[config.mk]
export PLATFORM = ihp-sg13g2
export DESIGN_NAME = eth_tx_arbiter
export DESIGN_NICKNAME = d
export VERILOG_FILES = /design/src/rtl/eth_tx_arbiter.sv
export SDC_FILE = /design/constraint.sdc
export NUM_CORES = 1
export LEC_CHECK = 0
export ABC_AREA = 1
export BUFFER_PORTS_ARGS = -buffer_cell sg13g2_buf_2
export CAP_MARGIN = 5
export CORE_MARGIN = 17
export CORE_UTILIZATION = 55
export DETAILED_ROUTE_END_ITERATION = 10
export PLACE_DENSITY_LB_ADDON = 0.05
export SLEW_MARGIN = 5
export SYNTH_ARGS = -nofsm -noshare
export SYNTH_HDL_FRONTEND = slang
export SYNTH_SLANG_ARGS = --single-unit
export TNS_END_PERCENT = 10
[constraint.sdc]
create_clock -name clk_mac -period 2.5 [get_ports clk_mac]
set_input_delay 0.5 -clock clk_mac [delete_from_list [all_inputs] [get_ports clk_mac]]
set_output_delay 0.5 -clock clk_mac [all_outputs]
set_load 0.02 [all_outputs]
[src/rtl/eth_tx_arbiter.sv]
// eth_tx_arbiter: frame-granular round-robin sharing of one MAC TX byte port among N_PORTS sources.
// Beats arriving without sof while idle are acked and counted so a bad source cannot stall the MAC.
module eth_tx_arbiter #(
   parameter int N_PORTS = 4,
   localparam int IDW = (N_PORTS > 1) ? $clog2(N_PORTS) : 1
) (
   input  logic                 clk_mac,
   input  logic                 rst_n,
   input  logic [N_PORTS-1:0]   req_vld,
   input  logic [8*N_PORTS-1:0] req_dat,
   input  logic [N_PORTS-1:0]   req_sof,
   input  logic [N_PORTS-1:0]   req_eof,
   output logic [N_PORTS-1:0]   req_ack,
   output logic                 tx_vld,
   output logic [7:0]           tx_dat,
   output logic                 tx_sof,
   output logic                 tx_eof,
   input  logic                 tx_ack,
   output logic [IDW-1:0]       grant_id,
   output logic                 busy,
   output logic                 frame_done,
   output logic [15:0]          drop_cnt
);
   typedef enum logic {IDLE, ACTIVE} state_t;
   state_t                 r_state;
   logic [IDW-1:0]         r_rr;
   logic [IDW-1:0]         r_grant;
   logic                   r_busy;
   logic                   r_done;
   logic [15:0]            r_drop;
   logic                   w_active;
   logic [N_PORTS-1:0]     w_cand;
   logic [N_PORTS-1:0]     w_stray;
   logic [2*N_PORTS-1:0]   w_dbl;
   logic [IDW-1:0]         w_off;
   logic                   w_found;
   logic [IDW:0]           w_sum;
   logic [IDW-1:0]         w_pick;
   logic [3:0]             w_nstray;
   logic [16:0]            w_dsum;
   logic                   w_eof_hs;
   logic [IDW-1:0]         w_rr_nxt;
   assign w_active = (r_state == ACTIVE);
   assign w_cand   = req_vld & req_sof;
   assign w_stray  = req_vld & ~req_sof;
   assign tx_vld   = w_active & req_vld[r_grant];
   assign tx_sof   = w_active & req_sof[r_grant];
   assign tx_eof   = w_active & req_eof[r_grant];
   assign tx_dat   = w_active ? req_dat[{r_grant, 3'b000} +: 8] : 8'h00;
   assign req_ack  = w_active ? ({{(N_PORTS-1){1'b0}}, tx_ack} << r_grant) : (rst_n ? w_stray : '0);
   assign w_eof_hs = tx_vld & tx_ack & tx_eof;
   assign w_rr_nxt = (r_grant == IDW'(N_PORTS-1)) ? '0 : r_grant + 1'b1;
   assign grant_id   = r_grant;
   assign busy       = r_busy;
   assign frame_done = r_done;
   assign drop_cnt   = r_drop;
   // Rotating the doubled candidate vector by rr turns the wrapped search into a plain lowest-bit pick.
   always_comb begin
      w_dbl   = {w_cand, w_cand} >> r_rr;
      w_off   = '0;
      w_found = 1'b0;
      for (int i = N_PORTS-1; i >= 0; i--) begin
         if (w_dbl[i]) begin
            w_off   = IDW'(i);
            w_found = 1'b1;
         end
      end
      w_sum    = {1'b0, r_rr} + {1'b0, w_off};
      w_pick   = (w_sum >= (IDW+1)'(N_PORTS)) ? IDW'(w_sum - (IDW+1)'(N_PORTS)) : IDW'(w_sum);
      w_nstray = '0;
      for (int i = 0; i < N_PORTS; i++) w_nstray = w_nstray + {3'b000, w_stray[i]};
      w_dsum   = {1'b0, r_drop} + {13'd0, w_nstray};
   end
   always_ff @(posedge clk_mac) begin
      if (!rst_n) begin
         r_state <= IDLE;
         r_rr    <= '0;
         r_grant <= '0;
         r_busy  <= 1'b0;
         r_done  <= 1'b0;
         r_drop  <= '0;
      end else begin
         r_done <= 1'b0;
         if (r_state == IDLE) begin
            r_drop <= w_dsum[16] ? 16'hFFFF : w_dsum[15:0];
            if (w_found) begin
               r_grant <= w_pick;
               r_state <= ACTIVE;
               r_busy  <= 1'b1;
            end
         end else if (w_eof_hs) begin
            r_rr    <= w_rr_nxt;
            r_state <= IDLE;
            r_busy  <= 1'b0;
            r_done  <= 1'b1;
         end
      end
   end
endmodule

==> impl_metrics.tcl, run 1 <==
set metrics [dict create \
    first_pass_iters 5 \
    area_growth_pct 29.88 \
    r2r_cells 10 \
    final_cell_mix "buf_2, o21ai_1, inv_1" \
    setup_viol 0 \
    tns_ps 0 \
    hold_path.startpoint "busy$_SDFFE_PN0P_" \
    peakVddDrop_mv 2.895 \
    cts_inserted_buffers 5 \
    arrival_ps 1350 \
    synth_area_um2 3273 \
    timing.rr.start "drop_cnt[0]$_SDFFE_PN0N_" \
    hold_end "busy$_SDFFE_PN0P_" \
    dp_hpwl_um 6376 \
    ys_ff_latch 23 \
    holdCritPathClass "flop to flop" \
    clkSinkCount 23 \
    fmax_ghz 0.5392 \
    clock_skew_ps 7.000 \
    taps 0 \
    path_buf_inv 4 \
    rsz0062_at_grt "false" \
    required_ps 2000 \
    cts.clk_slew.worst_paths_ps 40 \
    cp-end-kind "primary output" \
    slew_violations 0 \
    cts_tree "done" \
    diodes 0 \
    grt_pass1_vias 1998 \
    finalWirelength_um 7472 \
    final-hold-violation-count 0 \
    core_um2 5516 \
    rows 19 \
    worst-setup-path-type "flop to primary output" \
    cts_resized 0 \
    avgSynthCellArea_um2 12.40 \
    root_buffer "buf_4" \
    port_buffers 81 \
    power_density_nw_per_um2 220.7 \
    cts_buffer_depth 2 \
    period_share_pct 74.18 \
    rrSetupSlack_ps 840 \
    antenna_found_initial 0 \
    io_pins 82 \
    drt-initial-drc-count 114 \
    clk_latency_ps 190 \
    initial_core_util_pct 59.34 \
    synth-compound-area-share_pct 20.57 \
    ant_nets 0 \
    ys_types 28 \
    wl_per_cell_um 19.93 \
    crit_chain "buf_1, nand2_1, inv_1, buf_1, o21ai_1, o21ai_1, buf_2" \
    cp_slowest_stage_delay_ps 180 \
    min_period_ps 1855 \
    power_mw 0.9382 \
    r2r_end "drop_cnt[12]$_SDFFE_PN0N_" \
    place_congestion 0.4892 \
    synth_cells 264 \
    slew_headroom_pct 89.60 \
    dp_slack_ps 503.1 \
    ys_seq_area_share_pct 34.42 \
    die_w_um 111.1 \
    grt_max_degree 9 \
    regArea_um2 1127 \
    synth-simple-area-share_pct 30.99 \
    hold_depth 2 \
    cpMaxStageDelayCell "dfrbpq_1" \
    grt_pass1_wl_um 11930 \
    routed_via_density 5.243 \
    ys_warn_count 1 \
    htreeDepth 2 \
    fp.dieH_um 111.1 \
    cts_hold_buf 0 \
    synth_comb_area_leader "simple AND/OR/NAND/NOR gates" \
    yosys.area_share.xor_xnor_pct 5.765 \
    fin_nets 423 \
    tightestPinTransition_ps 260.8 \
    drv_fanout 0 \
    layout_commonest_cell "buf_2" \
    worst_slack_ps 645.5 \
    multi_input_area_um2 1876 \
    postCtsSetupRepairBufs 0 \
    crit_family "buffers and inverters" \
    drc 0 \
    vias 1966 \
    overflow 0 \
    die-area_um2 12350 \
    crit_fanout 8 \
    fillers 270 \
    outcome "finished, final reports clean" \
    synthMuxAreaShare_pct 0 \
    maxCapViolCount 0 \
    cp-start-kind "flop" \
    p_leak_nw 101.8 \
    fin_util_pct 77.07 \
    grt_usage_pct 8.374 \
    drive_above_1_share_pct 27.20 \
]
-- worst max-delay path by stage --
| stage | start | endpoint | slack (ps) | cells after the start |
|---|---|---|---|---|
| 3_5_place_dp | req_sof[0] | drop_cnt[10]$_SDFFE_PN0N_ | 500 | 12 |
| 2_1_floorplan | req_sof[0] | drop_cnt[12]$_SDFFE_PN0N_ | 870 | 12 |
| 5_1_grt | req_sof[0] | drop_cnt[11]$_SDFFE_PN0N_ | 510 | 12 |
| 6_report | r_state$_SDFF_PN0_ | tx_eof | 650 | 7 |
| 4_1_cts | r_state$_SDFF_PN0_ | tx_eof | 650 | 7 |
| 3_3_place_gp | req_sof[0] | drop_cnt[9]$_SDFFE_PN0N_ | 590 | 12 |
-- sequential cells by signal, indices dropped and copies added, names as in the netlist --
signal,cells
drop_cnt,16
grant_id,2
r_rr,2
busy,1
frame_done,1
r_state,1
-- cells by family (layout without fill, tap and decap cells) --
kind of cell              count (synthesis)  in the layout
AOI/OAI and AO/OA                        72             72
xor gates and xnor gates                 13             13
buffers and inverters                    41            130
DFF                                      23             23
other                                     1             23
and+or+nand+nor                         114            114
-- Yosys cell counts --
master    count  share of area, %
or2_1         1              0.28
nand2b_1     21               5.8
nor2_1       19               4.2
nand2_1      25               5.5
nand3b_1      1              0.39
nor4_1        1              0.33
buf_1         9               2.0
a21oi_1      25               6.9
buf_2         1              0.28
a21o_1        1              0.39
nor4_2        1              0.67
nand2_2       4               1.3
nor2b_2       3               1.2
nand4_1       7               2.3
tiehi         1              0.22
nor2_2        2              0.67
xor2_1        2              0.89
xnor2_1      11               4.9
dfrbpq_1     23                34
a21oi_2       3               1.3
nor3_2        1              0.50
buf_4         1              0.44
o21ai_1      43                12
nor2b_1       3              0.83
inv_1        28               4.7
nor3_1        2              0.55
nand3_1      23               6.4
inv_4         2              0.67
-- area by class of cell --
| cell class | instances | area share, % |
|---|---|---|
| clock inverter | 1 | 0.1280 |
| clock buffer | 5 | 1.707 |
| inverter | 30 | 4.097 |
| tie | 23 | 3.927 |
| sequential | 23 | 26.50 |
| timing repair buffer | 94 | 19.50 |
| multi-input combinational | 199 | 44.13 |
-- power by group --
part | switching, mW | total, mW | internal [mW]
registers | 0.0106 | 0.529 | 0.519
logic | 0.154 | 0.255 | 0.101
clock network | 0.0787 | 0.154 | 0.0749
-- through the flow --
stage | area (um2) | std cells | hold slack (ps)
floorplan | 3433 | 286 | 331.2
global placement | 4173 | 369 | 285.3
detailed placement | 4173 | 369 | 287.3
CTS | 4251 | 375 | 299.9
global route | 4251 | 375 | 324.8
finish | 4251 | 375 | 300.7
-- metal layers --
layer   vias to the layer above  global-route usage (%)  wire length (um)
Metal5                        -                       0                 0
Metal4                        0                       0                66
Metal3                       14                   14.29              3698
Metal2                      854                   19.84              3707
Metal1                     1098                       -                 -
-- tightest hold or removal path: stages, from the launching register on --
cell and delay [ps]:
dfrbpq_1 180, inv_1 30, a21oi_1 50
Power figures use the tool's default switching activity.
==> run 2, diff against run 1 <==
- CORE_UTILIZATION: 55 -> 46
- clock period: 2.5 -> 1.7 ns (I/O delays scaled with it)
==> impl_metrics.tcl, run 2 (synthesized netlist as in run 1, its figures left out) <==
set metrics [dict create \
    outcome "finished, final reports clean" \
    drive_above_1_share_pct 28.31 \
    root_buffer "buf_4" \
    rsz0062_at_grt "false" \
    ant_nets 0 \
    maxCapViolCount 0 \
    slew_violations 0 \
    tns_ps 0 \
    cp-start-kind "flop" \
    die_w_um 118.4 \
    dp_slack_ps 11.45 \
    crit_fanout 7 \
    vias 1925 \
    area_growth_pct 31.04 \
    holdCritPathClass "flop to flop" \
    taps 0 \
    power_density_nw_per_um2 322.0 \
    dp_hpwl_um 6504 \
    grt_usage_pct 7.479 \
    tightestPinTransition_ps 250.2 \
    min_period_ps 1548 \
    antenna_found_initial 0 \
    fin_util_pct 64.33 \
    place_congestion 0.4748 \
    peakVddDrop_mv 2.719 \
    wl_per_cell_um 20.32 \
    place_area_um2 4206 \
    dp.cells 372 \
    holdWs_ps 298.0 \
    period_share_pct 91.07 \
    fmax_ghz 0.6459 \
    drc 0 \
    initial_core_util_pct 49.09 \
    fin_area_um2 4289 \
    clk_latency_ps 190 \
    drt-initial-drc-count 69 \
    clock_skew_ps 4.418 \
    final_cell_mix "buf_2, o21ai_1, inv_1" \
    io_pins 82 \
    instances_no_fill 378 \
    overflow 0 \
    power_mw 1.381 \
    fillers 395 \
    worst_slack_ps 151.7 \
    setup_viol 0 \
    die-area_um2 14010 \
    arrival_ps 1210 \
    cts_tree "done" \
    required_ps 1360 \
    clkSinkCount 23 \
    cts_inserted_buffers 5 \
    grt_max_degree 9 \
    multi_input_area_um2 1880 \
    grt_pass1_vias 1958 \
    worst-setup-path-type "flop to primary output" \
    diodes 0 \
    first_pass_iters 4 \
    core_um2 6668 \
    cts.clk_slew.worst_paths_ps 40 \
    finalWirelength_um 7680 \
    htreeDepth 2 \
    slew_headroom_pct 90.02 \
    final-hold-violation-count 0 \
    p_leak_nw 163.1 \
    grt_pass1_wl_um 11960 \
    cts_buffer_depth 2 \
    port_buffers 81 \
    fin_nets 426 \
    largest_register_ffs 16 \
    layout_commonest_cell "buf_2" \
    rows 21 \
    fp.dieH_um 118.4 \
    drv_fanout 0 \
    cp-end-kind "primary output" \
    regArea_um2 1127 \
    routed_via_density 5.093 \
]
[run 2: what timing repair did]
action / 4_1_cts / 5_1_grt
setup endpoints to repair: 0 / 6
hold buffers: 0 / 0
resized for setup: 0 / 2
setup buffers: 0 / 0
[run 2: cell type report]
cell class	count	area share [%]
tie	23	3.892
timing repair buffer	97	20.09
sequential	23	26.27
multi-input combinational	199	43.82
clock buffer	5	1.692
inverter	30	4.103
clock inverter	1	0.1269
[run 2: metal layers]
metal | vias to the layer above | wire (um) | share of wire [%] | track usage, %
Metal4 | 0 | 95 | 1.2 | 0
Metal5 | - | 0 | 0 | 0
Metal1 | 1100 | - | - | -
Metal3 | 19 | 3608 | 47 | 12.52
Metal2 | 806 | 3976 | 52 | 18.02
[run 2: worst paths after layout]
kind / startpoint / endpoint / slack (ps) / depth (start not counted)
setup reg to reg: drop_cnt[0]$_SDFFE_PN0N_ / drop_cnt[12]$_SDFFE_PN0N_ / 220 / 11
setup / recovery: grant_id[1]$_SDFFE_PN0P_ / tx_dat[5] / 150 / 6
hold / removal: busy$_SDFFE_PN0P_ / busy$_SDFFE_PN0P_ / 300 / 2
hold reg to reg: busy$_SDFFE_PN0P_ / busy$_SDFFE_PN0P_ / 300 / 2
[run 2: worst max-delay path, cell delays in order, from the launching register on]
cell and delay (ps):
dfrbpq_1 240, nand2_1 130, inv_1 170, buf_1 170
o21ai_1 80, o21ai_1 110, buf_2 130
[run 2: where the power goes]
group | total [mW] | switching, mW | internal, mW
clock network | 0.226 | 0.116 | 0.110
logic | 0.374 | 0.223 | 0.151
registers | 0.781 | 0.0187 | 0.763
total | 1.38 | 0.358 | 1.02
==> run 3, diff against run 2 <==
- PLACE_DENSITY: default -> 0.79
- PLACE_DENSITY_LB_ADDON: 0.05 -> default
==> impl_metrics.tcl, run 3 (synthesized netlist as in run 1, its figures left out) <==
set metrics [dict create \
    outcome "finished, final reports clean" \
    place_area_um2 4202 \
    final-hold-violation-count 0 \
    taps 0 \
    hold_end "busy$_SDFFE_PN0P_" \
    slew_violations 0 \
    min_period_ps 1589 \
    clock_skew_ps 3.252 \
    rrSetupSlack_ps 190 \
    power_mw 1.385 \
    r2r_end "drop_cnt[12]$_SDFFE_PN0N_" \
    clk_latency_ps 190 \
    cp-start-kind "flop" \
    holdCritPathClass "flop to flop" \
    r2r_cells 12 \
    peakVddDrop_mv 3.294 \
    cts_inserted_buffers 5 \
    place_congestion 0.4929 \
    core_um2 6668 \
    antenna_found_initial 0 \
    overflow 0 \
    die-area_um2 14010 \
    period_share_pct 93.45 \
    regArea_um2 1127 \
    instances_no_fill 380 \
    ant_nets 0 \
    clkSinkCount 23 \
    cts_resized 0 \
    dp.cells 373 \
    fp.dieH_um 118.4 \
    p_leak_nw 169.5 \
    htreeDepth 2 \
    rows 21 \
    finalWirelength_um 7912 \
    final_cell_mix "buf_2, o21ai_1, inv_1" \
    drt-initial-drc-count 69 \
    setup_viol 0 \
    die_w_um 118.4 \
    io_pins 82 \
    grt_max_degree 9 \
    vias 2039 \
    routed_via_density 5.366 \
    required_ps 1360 \
    fillers 375 \
    rsz0062_at_grt "false" \
    fin_area_um2 4304 \
    slew_headroom_pct 89.62 \
    initial_core_util_pct 49.09 \
    tns_ps 0 \
    first_pass_iters 4 \
    largest_register_ffs 16 \
    crit_fanout 6 \
    area_growth_pct 31.49 \
    holdWs_ps 302.4 \
    wl_per_cell_um 20.82 \
    cts.clk_slew.worst_paths_ps 40 \
    layout_commonest_cell "buf_2" \
    drc 0 \
    arrival_ps 1250 \
    port_buffers 81 \
    root_buffer "buf_4" \
    grt_pass1_wl_um 12320 \
    fin_nets 428 \
    fmax_ghz 0.6295 \
    grt_usage_pct 7.582 \
    hold_path.startpoint "busy$_SDFFE_PN0P_" \
    drv_fanout 0 \
    timing.rr.start "drop_cnt[0]$_SDFFE_PN0N_" \
    cts_buffer_depth 2 \
    cp-end-kind "primary output" \
    worst-setup-path-type "flop to primary output" \
    cpMaxStageDelayCell "dfrbpq_1" \
    maxCapViolCount 0 \
    diodes 0 \
    drive_above_1_share_pct 27.11 \
    multi_input_area_um2 1876 \
    tightestPinTransition_ps 260.2 \
    crit_chain "inv_1, nor2_1, buf_1, buf_1, nand3_1, o21ai_1, buf_2" \
    dp_hpwl_um 6663 \
    power_density_nw_per_um2 321.8 \
    cp_slowest_stage_delay_ps 210 \
    grt_pass1_vias 2034 \
    hold_depth 2 \
    cts_tree "done" \
    cp_common_cell "buf_1" \
]
-- run 3: cell types whose count changed in the layout (fill, tap and decap cells not counted) --
cell	change
nor2_2	-1
buf_8	+1
buf_2	-2
nor2_1	+1
inv_1	+1
buf_1	+4
buf_4	-1
inv_2	-1
-- run 3: worst max-delay path: cells and delay by family (launching register included) --
kind	cells	cell delay [ps]
flops	1	210
compound gates	1	60
simple gates	2	250
buf+inv	4	540
-- run 3: what timing repair did --
action,4_1_cts,5_1_grt
hold buffers,0,0
setup buffers,0,1
setup endpoints to repair,0,2
-- run 3: layout make-up --
cell class | instances | share of cell area (%)
Tie cell | 23 | 3.879
Inverter | 30 | 4.047
Multi-Input combinational cell | 199 | 43.59
Timing Repair Buffer | 99 | 20.49
Clock inverter | 1 | 0.1265
Clock buffer | 5 | 1.686
Sequential cell | 23 | 26.18
-- run 3: per-layer routing --
metal / routed length (um) / vias up / part of all wire [%] / GRT usage (%)
Metal1: - / 1106 / - / -
Metal2: 4062 / 904 / 51 / 18.73
Metal3: 3676 / 29 / 46 / 12.27
Metal4: 174 / 0 / 2.2 / 0.1012
Metal5: 0 / - / 0 / 0
-- run 3: worst max-delay path by stage --
stage,from,endpoint,slack (ps),cells after the start
CTS,r_state$_SDFF_PN0_,tx_dat[2],120,7
detailed placement,req_sof[0],drop_cnt[12]$_SDFFE_PN0N_,-50,13
global route,r_state$_SDFF_PN0_,tx_dat[3],10,7
finish,r_state$_SDFF_PN0_,tx_dat[2],110,7
floorplan,req_sof[0],drop_cnt[12]$_SDFFE_PN0N_,230,12
global placement,req_sof[0],drop_cnt[12]$_SDFFE_PN0N_,40,13
-- run 3: through the flow --
stage	utilization, %	setup WS [ps]
3_5_place_dp	63.02	-51.95
2_1_floorplan	-	230.4
3_3_place_gp	63.02	37.11
4_1_cts	64.19	118.2
5_1_grt	64.54	10.27
6_report	64.54	111.4
-- run 3: where the power goes --
part           internal (mW)  switching (mW)  total (mW)
combinational          0.150           0.227       0.377
clock                  0.110           0.117       0.227
sequential             0.763          0.0178       0.781
total                   1.02           0.361        1.38
